==> config.mk <==
export PLATFORM = asap7
export DESIGN_NAME = ahb_bus_arbiter
export DESIGN_NICKNAME = d
export VERILOG_FILES = /design/src/rtl/ahb_bus_arbiter.sv
export SDC_FILE = /design/constraint.sdc
export NUM_CORES = 1
export LEC_CHECK = 0
export BUFFER_PORTS_ARGS = -buffer_cell BUFx2_ASAP7_75t_R
export CORE_ASPECT_RATIO = 2
export CORE_MARGIN = 2
export CORE_UTILIZATION = 50
export CORNER = TC
export CTS_CLUSTER_DIAMETER = 30
export CTS_CLUSTER_SIZE = 10
export DETAILED_ROUTE_END_ITERATION = 7
export PLACE_DENSITY = 0.8
export SLEW_MARGIN = 20
export SYNTH_ARGS = -nofsm -noshare
export SYNTH_HDL_FRONTEND = slang
export SYNTH_SLANG_ARGS = --single-unit
==> constraint.sdc <==
# times in ps, capacitances in fF
create_clock -name HCLK -period 260 [get_ports HCLK]
set_input_delay 0 -clock HCLK [delete_from_list [all_inputs] [get_ports HCLK]]
set_output_delay 0 -clock HCLK [all_outputs]
set_load 10 [all_outputs]
==> src/rtl/ahb_bus_arbiter.sv <==
// ---------------------------------------------------------------------------
// ahb_bus_arbiter
//   Round-robin arbiter that shares the single AHB-lite slave port of the
//   AHB-to-APB bridge between NUM_M masters. Produces a registered one-hot
//   grant, the address-phase owner index (HADDR/HTRANS/HWRITE mux select) and
//   the data-phase owner index (HWDATA mux select).
//
// Ports
//   HCLK       in   1      bus clock
//   HRESETn    in   1      asynchronous active-low reset
//   HBUSREQ    in   NUM_M  per-master bus request
//   HLOCK      in   NUM_M  per-master locked-sequence request
//   HTRANS     in   2      muxed HTRANS of the address-phase owner
//   HREADY     in   1      bridge HREADYout, transfer completes when 1
//   HGRANT     out  NUM_M  one-hot grant
//   HMASTER    out  2      address-phase owner index
//   HMASTER_D  out  2      data-phase owner index
//   HMASTLOCK  out  1      current address phase belongs to a locked sequence
// ---------------------------------------------------------------------------
module ahb_bus_arbiter #(
  parameter int NUM_M     = 4,
  parameter int DEF_M     = 0,
  parameter int MAX_BEATS = 8
) (
  input  logic             HCLK,
  input  logic             HRESETn,
  input  logic [NUM_M-1:0] HBUSREQ,
  input  logic [NUM_M-1:0] HLOCK,
  input  logic [1:0]       HTRANS,
  input  logic             HREADY,
  output logic [NUM_M-1:0] HGRANT,
  output logic [1:0]       HMASTER,
  output logic [1:0]       HMASTER_D,
  output logic             HMASTLOCK
);

  typedef enum logic [1:0] {
    ST_PARK     = 2'b00,
    ST_OWN      = 2'b01,
    ST_LOCKED   = 2'b10,
    ST_HANDOVER = 2'b11
  } state_t;

  localparam logic [1:0]       DEF_IDX   = 2'(DEF_M);
  localparam logic [3:0]       BEAT_MAX  = 4'(MAX_BEATS);
  localparam logic [NUM_M-1:0] DEF_GRANT = NUM_M'(1) << DEF_M;

  // Beat counter increment that sticks at MAX_BEATS instead of wrapping.
  function automatic logic [3:0] beat_sat(input logic [3:0] cnt, input logic inc);
    if (inc && (cnt < BEAT_MAX)) begin
      return cnt + 4'd1;
    end
    return cnt;
  endfunction

  // Round-robin pick: scan ptr+1 .. ptr+NUM_M so the current owner comes
  // last. Iterating from the far end lets the nearest requester win.
  function automatic logic [1:0] rr_pick(input logic [NUM_M-1:0] req,
                                         input logic [1:0]       ptr);
    logic [1:0] pick;
    logic [1:0] idx;
    pick = DEF_IDX;
    for (int k = NUM_M; k >= 1; k--) begin
      idx = 2'((int'(ptr) + k) % NUM_M);
      if (req[idx]) begin
        pick = idx;
      end
    end
    return pick;
  endfunction

  state_t           r_state;
  state_t           w_state_nxt;
  logic [NUM_M-1:0] r_grant;
  logic [1:0]       r_master;
  logic [1:0]       r_master_d;
  logic             r_mastlock;
  logic [3:0]       r_cnt;

  logic             w_beat;
  logic             w_own_req;
  logic             w_own_lock;
  logic             w_others_req;
  logic             w_idle;
  logic [3:0]       w_cnt_inc;
  logic [1:0]       w_winner;
  logic             w_arb_allow;
  logic             w_arb_cond;
  logic             w_arb;

  // The RR pointer is the last owner, which is always r_master.
  assign w_beat       = HREADY & HTRANS[1];
  assign w_own_req    = HBUSREQ[r_master];
  assign w_own_lock   = HLOCK[r_master];
  assign w_others_req = |(HBUSREQ & ~r_grant);
  assign w_idle       = (HTRANS == 2'b00);
  assign w_cnt_inc    = beat_sat(r_cnt, w_beat);
  assign w_winner     = rr_pick(HBUSREQ, r_master);

  // Count includes the beat completing on this edge, so an owner gets
  // exactly MAX_BEATS beats before yielding to a waiting master.
  assign w_arb_cond = !w_own_req
                    || (w_idle && w_others_req)
                    || ((w_cnt_inc == BEAT_MAX) && w_others_req && !w_own_lock);

  // Only a real change of owner counts as arbitration; this keeps the
  // parked master from cycling through HANDOVER while the bus is idle.
  assign w_arb = HREADY && w_arb_allow && w_arb_cond && (w_winner != r_master);

  // FSM state register
  always_ff @(posedge HCLK or negedge HRESETn) begin
    if (!HRESETn) begin
      r_state <= ST_PARK;
    end else begin
      r_state <= w_state_nxt;
    end
  end

  // FSM next state
  always_comb begin
    w_state_nxt = r_state;
    if (HREADY) begin
      if (w_arb) begin
        w_state_nxt = ST_HANDOVER;
      end else if ((r_state == ST_LOCKED) && w_own_lock) begin
        w_state_nxt = ST_LOCKED;
      end else if (w_own_req && w_own_lock) begin
        w_state_nxt = ST_LOCKED;
      end else if (w_own_req) begin
        w_state_nxt = ST_OWN;
      end else if (r_master == DEF_IDX) begin
        w_state_nxt = ST_PARK;
      end else begin
        w_state_nxt = ST_OWN;
      end
    end
  end

  // FSM outputs: HANDOVER blocks arbitration so the new owner gets at least
  // its first address phase; LOCKED blocks it until the owner drops HLOCK,
  // and the drop edge itself may already hand the bus over.
  always_comb begin
    w_arb_allow = 1'b0;
    case (r_state)
      ST_PARK, ST_OWN: w_arb_allow = 1'b1;
      ST_LOCKED:       w_arb_allow = !w_own_lock;
      default:         w_arb_allow = 1'b0;
    endcase
  end

  // Grant, owner indices, lock flag and beat counter all freeze on wait states.
  always_ff @(posedge HCLK or negedge HRESETn) begin
    if (!HRESETn) begin
      r_grant    <= DEF_GRANT;
      r_master   <= DEF_IDX;
      r_master_d <= DEF_IDX;
      r_mastlock <= 1'b0;
      r_cnt      <= 4'd0;
    end else if (HREADY) begin
      r_master_d <= r_master;
      if (w_arb) begin
        r_grant    <= NUM_M'(1) << w_winner;
        r_master   <= w_winner;
        r_mastlock <= HLOCK[w_winner];
        r_cnt      <= 4'd0;
      end else begin
        r_mastlock <= (w_state_nxt == ST_LOCKED);
        r_cnt      <= w_cnt_inc;
      end
    end
  end

  assign HGRANT    = r_grant;
  assign HMASTER   = r_master;
  assign HMASTER_D = r_master_d;
  assign HMASTLOCK = r_mastlock;

endmodule

; Yosys cells after proc, flatten, opt, wreduce, memory -nomap -nowiden
; Index checks and enable logic that the tools add are counted.
; W data, S select, Z words.
[word_totals]
register_bits = 15
latch_bits = 0
ramBits = 0
romBits = 0
input_bits = 13
out_inout_bits = 9
wordCells = 76
memories = 0
[op_classes]
add_sub_neg = 5
multipliers = 0
div = 0
order_cmp = 7
eq_ne = 5
shift = 1
n_mux = 30
n_bitwise = 3
n_reduce_logical = 19
[op_table]
columns = operator, count
row1 = $lt A2 B3 Y1 const B, 6
row2 = $mux W2, 8
row3 = $bmux W1 S2, 7
row4 = $mux W4, 3
row5 = $mux W1, 11
row6 = $logic_and A1 B1 Y1, 9
row7 = $logic_not A2 Y1, 3
row8 = $add A2 B1 Y2 const B, 2
row9 = $add A2 B2 Y2 const B, 2
row10 = $add A4 B1 Y4 const B, 1
row11 = $and A4 B4 Y4, 1
row12 = $eq A2 B2 Y1 const B, 2
row13 = $eq A4 B4 Y1 const B, 1
row14 = $lt A4 B4 Y1 const B, 1
row15 = $not A4 Y4, 1
row16 = $reduce_or A4 Y1, 1
row17 = $shl A1 B2 Y4 const A, 1
row18 = $eq A2 B1 Y1 const B, 1
row19 = $logic_not A1 Y1, 2
row20 = $logic_or A1 B1 Y1, 2
row21 = $ne A2 B2 Y1, 1
row22 = $pmux W1 S2, 1
row23 = $reduce_and A2 Y1, 1
row24 = $reduce_or A2 Y1, 1
row25 = $and A1 B1 Y1, 1

; Longest topological paths before layout
; Gate-level depths: netlist of the first run.
[depth]
ltp_word = 14
depth_mapped = 10

; Worst setup path after synthesis of the first run
; No wires, ideal clock.
[synth_timing]
path_type = register to register
from = reg r_master[1], in the netlist HMASTER[1]
to = reg r_mastlock, in the netlist HMASTLOCK
setup_time_ps = 8.6
arrival_time_ps = 314.3
t_required_ps = 251.4
slack_ps = -62.9
path_stages_with_launch = 10
n_path_buf = 3
synth_period_minus_slack_ps = 322.9
path_cell_list = DFFASRHQNx1 BUFx6f BUFx12f INVx1 AO21x1 AO32x1 BUFx2 NAND3x1 OA211x2 AO221x2
[synth_via]
elab_chain_cells = 13
elab_cells_between_ends = 43
cone_classes = add/sub (4) / eq/ne (2) / mux (26) / reduce/logical (11)
[synth_lines]
columns = item, line_no
row1 = "start, declared", 75  ; logic [1:0] r_master;
row2 = "start signal, assigned", 163  ; r_master <= w_winner;
row3 = $add A2 B1 Y2, 64  ; idx = 2'((int'(ptr) + k) % NUM_M);
row4 = $bmux W1 S2, 65  ; if (req[idx]) begin
row5 = $mux W1 (not written as such), 65
row6 = $mux W2 (4 in a row), 65
row7 = $ne A2 B2 Y1, 108  ; assign w_arb = HREADY && w_arb_allow && w_arb_cond && (w_winner != r_master);
row8 = $logic_and A1 B1 Y1, 108
row9 = $mux W2, 123  ; if (w_arb) begin
row10 = $mux W2, 122  ; if (HREADY) begin
row11 = $eq A2 B2 Y1, 167  ; r_mastlock <= (w_state_nxt == ST_LOCKED);
row12 = $mux W1 *, 161  ; if (w_arb) begin
row13 = "end signal, assigned", 164  ; r_mastlock <= HLOCK[w_winner];
row14 = "end signal, assigned", 167
row15 = "end, declared", 77  ; logic r_mastlock;
; Every way passes the cells marked *; elsewhere a longest branch is shown, timed or not. The select of a mux whose other input is x is not followed.
; A chain may end at the register's enable or synchronous reset.

; Worst setup path in the final report of the first run
[layout_timing]
from = reg r_master[1], in the netlist HMASTER[1]
to = reg r_grant[2], in the netlist HGRANT[2]
[layout_via]
elab_chain_cells = 10
elab_cells_between_ends = 32
cone_classes = add/sub (4) / eq/ne (1) / shift (1) / mux (17) / reduce/logical (9)
[layout_lines]
columns = item, line_no
row1 = $add A2 B1 Y2, 64
row2 = $bmux W1 S2, 65
row3 = $mux W1 (not written as such), 65
row4 = $mux W2 (4 in a row), 65
row5 = $ne A2 B2 Y1, 108
row6 = $logic_and A1 B1 Y1, 108
row7 = $reduce_and A2 Y1 (no line), n/a
row8 = "end signal, assigned", 162  ; r_grant <= NUM_M'(1) << w_winner;
row9 = "end, declared", 74  ; logic [NUM_M-1:0] r_grant;
; Several ways; a longest one is shown, not always the timed one. The select of a mux whose other input is x is not followed.

==> results of run 1 <==
[through the flow]
step	total power, uW	util [%]
global route	602	73.4
detailed placement	512	69.4
finish	584	73.4
global placement	506	69.4
CTS	574	72.7
floorplan	426	-
[critical path, cell delays in order, from the launching register on]
cell         delay, ps
DFFASRHQNx1         75
BUFx6f              30
NAND2x1             14
OA211x2             29
AO211x2             25
AO31x2              23
AND4x2              42
BUFx6f              27
OA21x2              24
[sequential cells by signal, indices dropped and copies added (netlist names)]
name	count
HGRANT	4
HMASTER	2
HMASTER_D	2
HMASTLOCK	1
r_cnt	4
r_state	2
[area by class of cell]
type,count,area share [%]
multi-input combinational,81,38.9
sequential,15,24.8
timing repair buffer,53,20.3
tap,58,7.37
inverter,19,4.00
tie,15,2.86
clock buffer,4,1.84
[where the power goes]
group | total (uW) | switching, uW | internal (uW)
Clock | 51.2 | 23.2 | 27.9
Combinational | 407 | 219 | 189
Sequential | 126 | 19.6 | 106
Total | 584 | 261 | 323
[cell usage after synthesis]
cell         count  area [sq um]
BUFx2            1        0.0729
BUFx3            1        0.0875
BUFx12f          1         0.262
AND3x1           4         0.350
AO21x1           9         0.787
OA21x2          11          1.12
NOR2x1           5         0.437
AOI221x1         1         0.204
OA211x2          5         0.583
NAND2x1         15          1.31
AND4x2           1         0.117
AND2x2           1        0.0875
NAND2x2          1         0.146
AO22x2           1         0.146
OR5x2            1         0.131
INVx5            1         0.102
OAI22x1          1         0.146
AO31x2           1         0.233
INVx1           18         0.787
DFFASRHQNx1     15          5.69
OR4x1            1         0.102
AO22x1           1         0.131
AO32x1           1         0.117
BUFx6f           4         0.583
OA22x2           1         0.146
AOI21x1          1         0.117
OR3x1            4         0.350
AO221x1          1         0.146
AO211x2          1         0.233
AO221x2          2         0.321
NAND3x1          2         0.321
OAI21x1          3         0.350
XNOR2x2          2         0.321
OR2x2            1        0.0875
TIEHIx1          1        0.0437
AND4x1           3         0.306
[final timing paths]
path | endpoint | from | depth (start not counted)
max in group asynchronous | HGRANT[0]$_DFFE_PN1P_ | HRESETn | 4
min in group asynchronous | HGRANT[3]$_DFFE_PN0P_ | HRESETn | 4
min reg2reg | HMASTER_D[0]$_DFFE_PN0P_ | HMASTER_D[0]$_DFFE_PN0P_ | 2
max reg2reg | HGRANT[2]$_DFFE_PN0P_ | HMASTER[1]$_DFFE_PN0P_ | 8
max | HGRANT[2]$_DFFE_PN0P_ | HMASTER[1]$_DFFE_PN0P_ | 8
min | r_cnt[3]$_DFFE_PN0P_ | HTRANS[1] | 3
[layer usage]
layer | GRT usage [%] | vias up | share of wire [%]
M1 | - | 538 | -
M3 | 12.3 | 89 | 59
M4 | 1.61 | 24 | 7.8
M5 | 1.93 | 0 | 4.4
M7 | 0 | - | 0
M6 | 0 | 0 | 0
M2 | 8.16 | 796 | 28
[cell families (layout without fill, tap and decap cells)]
group	Yosys count	after routing	share of synthesized area, %
AOI/OAI and AO/OA	40	40	29.0
xor gates and xnor gates	2	2	1.95
buffers and inverters	26	76	11.5
DFF	15	15	34.5
other	1	15	0.265
and+or+nand+nor	39	39	22.7
[repair_timing]
action                                  4_1_cts  5_1_grt
pin swaps                                     2        3
gates cloned                                  1        0
hold buffers                                  4        0
setup buffers                                 2        1
hold endpoints to repair                     17        0
gates resized for setup                       1        1
endpoints found under the setup margin       13       13
==> flow_summary.json, run 1 <==
{
  "route.m3.wl_microns": 243,
  "drt_iter0_drc": 53,
  "instances_no_fill": 245,
  "io_buffers": 21,
  "slew_viol_final": 0,
  "grt_max_degree": 16,
  "fin_area_sq_um": 23.0,
  "layout_common_cells": "BUFx2 (29), BUFx3 (22), INVx1 (17)",
  "seq_area_sq_um": 5.69,
  "cp.required_ps": 289,
  "die_h_microns": 12.1,
  "antenna-diode-count": 0,
  "num_rows": 29,
  "failed_checks": "negative setup slack",
  "layout_commonest_cell": "BUFx2",
  "setup_tns_ps": -543,
  "track_usage_pct": 5.04,
  "ff2ff_setup_slack_ps": -48,
  "synth_area_sq_um": 16.5,
  "hold_viol_final": 0,
  "multiInputGateArea_sq_um": 8.92,
  "crit_fanout": 10,
  "place_ws_ps": -44.4,
  "synth_cell_types": 36,
  "worst_pin_slew_ps": 68.8,
  "die-area_sq_um": 97.6,
  "vias": 1447,
  "wl_m4_microns": 32,
  "tritoncts": "built",
  "grt_first_pass_wirelength_microns": 648,
  "grt_pass1_vias": 1392,
  "endpoint_kind": "flop",
  "vdd_ir_drop_max_mv": 5.40,
  "cts.sinks": 15,
  "fin_crit_ps": 308,
  "firstDrtPassIters": 4,
  "relSlewSlack_pct": 78.5,
  "core-area_sq_um": 31.3,
  "clock_path_buffers": 2,
  "fp.dieW_microns": 8.06,
  "worstPathArrival_ps": 337,
  "whs_ps": 0.940,
  "hpwl_microns": 343,
  "drc": 0,
  "fmax_ghz": 3.25,
  "clock_skew_ps": 3.75,
  "placed_cell_area_sq_um": 21.7,
  "seq_area_frac_synth_pct": 34.5,
  "numCtsBuffers": 3,
  "synth.avg_cell_area_sq_um": 0.134,
  "insertion_delay_ps": 44,
  "cts.clk_slew.worst_paths_ps": 28,
  "ctsRootBufferMaster": "BUFx2",
  "post-route-period-util_pct": 118,
  "hold_class": "input port to flop",
  "h-tree-depth": 1,
  "wl_per_cell_microns": 1.67,
  "num_io_pins": 22,
  "p_leak_uw": 0.0167,
  "wl_m2_microns": 116,
  "setup_viol": 13,
  "maxCapViolCount": 0,
  "place_inst": 233,
  "nFillCells": 172,
  "postLayoutSetupSlackWorst_ps": -48.0,
  "syn_inst": 123,
  "layout.nets": 201,
  "totalWireLength_microns": 410,
  "status": "complete, but fails checks",
  "synth_warnings": 1,
  "rsz0062_at_grt": "yes",
  "start_kind": "flop",
  "initial_core_util_pct": 52.7,
  "routabilityCongestion": 0.584,
  "critPathKind": "flop to flop",
  "grt_remaining_overflow": 0,
  "area_growth_pct": 39.4,
  "final_layout_size_suffix_gt1_share_pct": 48.1,
  "via_per_inst": 5.91,
  "ys_seq_elements": 15,
  "final_antenna_net_count": 0,
  "power.density_mw_per_mm2": 25400
}
Power figures use the tool's default switching activity.
==> run 2, diff against run 1 <==
- REMOVE_ABC_BUFFERS: unset -> 1
- clock period: 260 -> 268 ps (I/O delays scaled with it)
==> flow_summary.json, run 2 (synthesized netlist as in run 1, its figures left out) <==
{
  "status": "complete, but fails checks",
  "failed_checks": "negative setup slack",
  "wl_m4_microns": 27,
  "area_growth_pct": 36.6,
  "relSlewSlack_pct": 78.7,
  "antenna-diode-count": 0,
  "wl_m2_microns": 120,
  "grt_max_degree": 16,
  "setup_viol": 13,
  "cts.clk_slew.worst_paths_ps": 27,
  "initial_core_util_pct": 52.7,
  "firstDrtPassIters": 4,
  "via_per_inst": 5.74,
  "h-tree-depth": 1,
  "insertion_delay_ps": 43,
  "worst_pin_slew_ps": 68.0,
  "vdd_ir_drop_max_mv": 5.57,
  "fin_area_sq_um": 22.5,
  "vias": 1389,
  "totalWireLength_microns": 401,
  "post-route-period-util_pct": 112,
  "worstPathArrival_ps": 340,
  "clock_path_buffers": 2,
  "p_leak_uw": 0.0160,
  "die_h_microns": 12.1,
  "wl_per_cell_microns": 1.66,
  "fmax_ghz": 3.32,
  "placed_cell_area_sq_um": 21.4,
  "num_io_pins": 22,
  "crit_fanout": 8,
  "postLayoutSetupSlackWorst_ps": -33.3,
  "numCtsBuffers": 3,
  "grt_remaining_overflow": 0,
  "nFillCells": 180,
  "maxCapViolCount": 0,
  "whs_ps": 1.63,
  "track_usage_pct": 5.03,
  "final_antenna_net_count": 0,
  "rsz0062_at_grt": "yes",
  "drc": 0,
  "start_kind": "flop",
  "hpwl_microns": 325,
  "core-area_sq_um": 31.3,
  "slew_viol_final": 0,
  "tritoncts": "built",
  "routabilityCongestion": 0.573,
  "power.density_mw_per_mm2": 24200,
  "ctsRootBufferMaster": "BUFx2",
  "cts.sinks": 15,
  "grt_pass1_vias": 1406,
  "layout_commonest_cell": "BUFx2",
  "cp.required_ps": 307,
  "fin_crit_ps": 301,
  "layout.nets": 198,
  "critPathKind": "flop to flop",
  "endpoint_kind": "flop",
  "fp.dieW_microns": 8.06,
  "place_inst": 232,
  "instances_no_fill": 242,
  "clock_skew_ps": 3.03,
  "route.m3.wl_microns": 219,
  "hold_viol_final": 0,
  "drt_iter0_drc": 27,
  "die-area_sq_um": 97.6,
  "grt_first_pass_wirelength_microns": 642,
  "final_layout_size_suffix_gt1_share_pct": 46.7,
  "ff2ff_setup_slack_ps": -33,
  "num_rows": 29,
  "hold_class": "input port to flop",
  "io_buffers": 21,
  "layout_common_cells": "BUFx2 (29), BUFx3 (20), INVx1 (17)"
}
-- run 2: cell types whose count changed in the layout (fill, tap and decap cells not counted) --
cell     change
INVx5        +1
NAND2x2      -1
BUFx3        -2
BUFx10       -1
INVx6        -1
NAND2x1      +1
-- run 2: layout make-up --
class / count / area (sq um) / share of cell area (%)
Inverter: 19 / 0.904 / 4.02
Sequential cell: 15 / 5.69 / 25.3
Clock buffer: 4 / 0.292 / 1.30
Tie cell: 15 / 0.656 / 2.91
Timing Repair Buffer: 50 / 4.42 / 19.6
Tap cell: 58 / 1.69 / 7.51
Multi-Input combinational cell: 81 / 8.86 / 39.4
-- run 2: where the power goes --
group	internal [uW]	switching, uW	total, uW
logic	179	209	388
registers	103	17.0	120
clock network	15.2	20.9	36.1
total	297	247	544
-- run 2: final timing paths --
kind / startpoint / endpoint / depth (start not counted)
max in group asynchronous: HRESETn / HGRANT[0]$_DFFE_PN1P_ / 4
worst max register to register: HMASTER[1]$_DFFE_PN0P_ / HMASTLOCK$_DFFE_PN0P_ / 8
worst min register to register: HMASTER_D[0]$_DFFE_PN0P_ / HMASTER_D[0]$_DFFE_PN0P_ / 2
min in group asynchronous: HRESETn / r_cnt[2]$_DFFE_PN0P_ / 4
worst min-delay path: HTRANS[1] / r_cnt[3]$_DFFE_PN0P_ / 3
worst max-delay path: HMASTER[1]$_DFFE_PN0P_ / HMASTLOCK$_DFFE_PN0P_ / 8
-- run 2: worst max-delay path: stages, from the launching register on --
cell and delay (ps):
DFFASRHQNx1 64, BUFx6f 27, BUFx6f 21, OA211x2 33, OR2x2 26, AO21x1 22, AND4x2 26, OA211x2 40
AO221x2 35
-- run 2: per-stage QoR --
step / setup WS [ps] / TNS (ps) / util, % / total power (uW)
finish: -33.3 / -322 / 71.9 / 544
global route: -35.6 / -370 / 71.9 / 563
floorplan: -146 / -1508 / - / 376
global placement: -37.8 / -343 / 68.5 / 483
detailed placement: -43.1 / -408 / 68.5 / 488
CTS: -28.1 / -264 / 71.9 / 544
-- run 2: layer usage --
metal	vias up	part of all wire, %	GRT usage (%)
M1	532	-	-
M2	764	30	8.57
M3	66	55	11.2
M4	27	6.7	1.48
M5	0	8.2	3.11
M6	0	0	0
M7	-	0	0
-- run 2: timing repair --
action,CTS,global route
endpoints found under the setup margin,13,13
resized for setup,9,0
hold endpoints to repair,16,0
hold buffers,4,0
pin swaps,4,1
setup buffers,2,0
==> run 3, diff against run 2 <==
--- a/config.mk
+++ b/config.mk
@@ -14,5 +14,5 @@
 export CTS_CLUSTER_SIZE = 10
 export DETAILED_ROUTE_END_ITERATION = 7
-export PLACE_DENSITY = 0.8
+export PLACE_DENSITY = 0.75
 export REMOVE_ABC_BUFFERS = 1
 export SLEW_MARGIN = 20
==> constraint.sdc (replaced) <==
# times in ps, capacitances in fF
create_clock -name HCLK -period 268 [get_ports HCLK]
set_input_delay 0 -clock HCLK [delete_from_list [all_inputs] [get_ports HCLK]]
set_output_delay 0 -clock HCLK [all_outputs]
set_load 5 [all_outputs]
==> flow_summary.json, run 3 (synthesized netlist as in run 1, its figures left out) <==
{
  "r2r-start": "HMASTER[1]$_DFFE_PN0P_",
  "drc": 0,
  "finalPower_uw": 563,
  "fp.dieW_microns": 8.06,
  "core-area_sq_um": 31.3,
  "hold_viol_final": 0,
  "antenna-diode-count": 0,
  "critPathMaxStageDelay_ps": 66,
  "die-area_sq_um": 97.6,
  "rr_worst_depth": 9,
  "crit_fanout": 6,
  "insertion_delay_ps": 45,
  "maxCapViolCount": 0,
  "tritoncts": "built",
  "totalWireLength_microns": 415,
  "setup_tns_ps": -357,
  "critPathCapture": "HMASTLOCK$_DFFE_PN0P_",
  "drt_iter0_drc": 27,
  "r2r_end": "HMASTLOCK$_DFFE_PN0P_",
  "failed_checks": "negative setup slack",
  "cts.clk_slew.worst_paths_ps": 30,
  "io_buffers": 21,
  "layout_commonest_cell": "BUFx2",
  "start_kind": "flop",
  "grt_first_pass_wirelength_microns": 662,
  "numCtsBuffers": 3,
  "setup_viol": 13,
  "post-route-period-util_pct": 114,
  "rsz0062_at_grt": "yes",
  "whs_ps": 2.14,
  "slew_viol_final": 0,
  "track_usage_pct": 5.24,
  "area_growth_pct": 45.6,
  "final_layout_size_suffix_gt1_share_pct": 52.3,
  "layout_common_cells": "BUFx2 (29), BUFx3 (25), INVx1 (17)",
  "initial_core_util_pct": 52.7,
  "wl_per_cell_microns": 1.65,
  "fin_util_pct": 76.7,
  "final_antenna_net_count": 0,
  "cp_slowest_cell": "DFFASRHQNx1",
  "relSlewSlack_pct": 78.2,
  "postLayoutSetupSlackWorst_ps": -38.4,
  "h-tree-depth": 1,
  "ctsRootBufferMaster": "BUFx2",
  "worstPathArrival_ps": 348,
  "grt_pass1_vias": 1392,
  "firstDrtPassIters": 6,
  "critPathKind": "flop to flop",
  "layout.nets": 207,
  "die_h_microns": 12.1,
  "hold_class": "input port to asynchronous set/reset pin",
  "status": "complete, but fails checks",
  "cp.required_ps": 310,
  "vdd_ir_drop_max_mv": 6.26,
  "clock_path_buffers": 2,
  "fin_crit_ps": 306,
  "via_per_inst": 5.56,
  "place_ws_ps": -42.4,
  "startpoint": "HMASTER[1]$_DFFE_PN0P_",
  "vias": 1396,
  "num_rows": 29,
  "fmax_ghz": 3.26,
  "p_leak_uw": 0.0185,
  "routabilityCongestion": 0.582,
  "ff2ff_setup_slack_ps": -38,
  "endpoint_kind": "flop",
  "power.density_mw_per_mm2": 23500,
  "num_io_pins": 22,
  "hpwl_microns": 323,
  "clock_skew_ps": 4.77,
  "grt_max_degree": 16,
  "path_cells": "BUFx3 > BUFx6f > NAND2x2 > AO22x2 > AOI221x1 > AND2x2 > AO21x1 > OA211x2 > AO221x2",
  "grt_remaining_overflow": 0,
  "cts.sinks": 15,
  "worst_pin_slew_ps": 69.8
}
[run 3: metrics by stage]
step / cells / area [sq um]
5_1_grt: 251 / 24.0
2_1_floorplan: 130 / 16.1
3_3_place_gp: 234 / 21.6
4_1_cts: 250 / 23.6
6_report: 251 / 24.0
3_5_place_dp: 234 / 21.6
[run 3: area by class of cell]
type | count | area, sq um
Timing Repair Buffer | 59 | 5.37
Sequential cell | 15 | 5.69
Multi-Input combinational cell | 81 | 9.21
Tap cell | 58 | 1.69
Fill cell | 157 | 7.30
Tie cell | 15 | 0.656
Clock buffer | 4 | 0.423
Inverter | 19 | 0.948
[run 3: routing by layer]
layer | global-route usage (%) | wire length [microns] | vias to the layer above | part of all wire (%)
M1 | - | - | 550 | -
M2 | 7.48 | 110 | 765 | 27
M3 | 13.7 | 257 | 64 | 62
M4 | 1.65 | 26 | 17 | 6.3
M5 | 2.01 | 21 | 0 | 5.1
M6 | 0 | 0 | 0 | 0
M7 | 0 | 0 | - | 0
[run 3: what timing repair did]
action,4_1_cts,5_1_grt
setup buffers,7,1
endpoints found under the hold margin,17,0
hold buffers,5,0
endpoints found under the setup margin,13,13
resized for setup,16,4
pin swaps,10,6
[run 3: worst max-delay path, delay by kind of cell, from the launching register on]
kind / cells / cell delay (ps)
AOI/OAI and AO/OA: 5 / 143
buffers and inverters: 2 / 51
DFF: 1 / 66
and+or+nand+nor: 2 / 42
[run 3: worst min path at each step]
stage | startpoint | end | slack [ps]
after CTS | HRESETn | r_cnt[3]$_DFFE_PN0P_ | 4
final | HRESETn | r_cnt[3]$_DFFE_PN0P_ | 2
after global placement | HRESETn | r_cnt[2]$_DFFE_PN0P_ | 10
after floorplan | HRESETn | HGRANT[0]$_DFFE_PN1P_ | -27
after global routing | HRESETn | r_cnt[3]$_DFFE_PN0P_ | 3
after detailed placement | HRESETn | r_cnt[2]$_DFFE_PN0P_ | 10
[run 3: power by group]
group          switching, uW  internal, uW
registers               17.2           103
clock network           22.7          27.1
logic                    192           201
total                    232           331
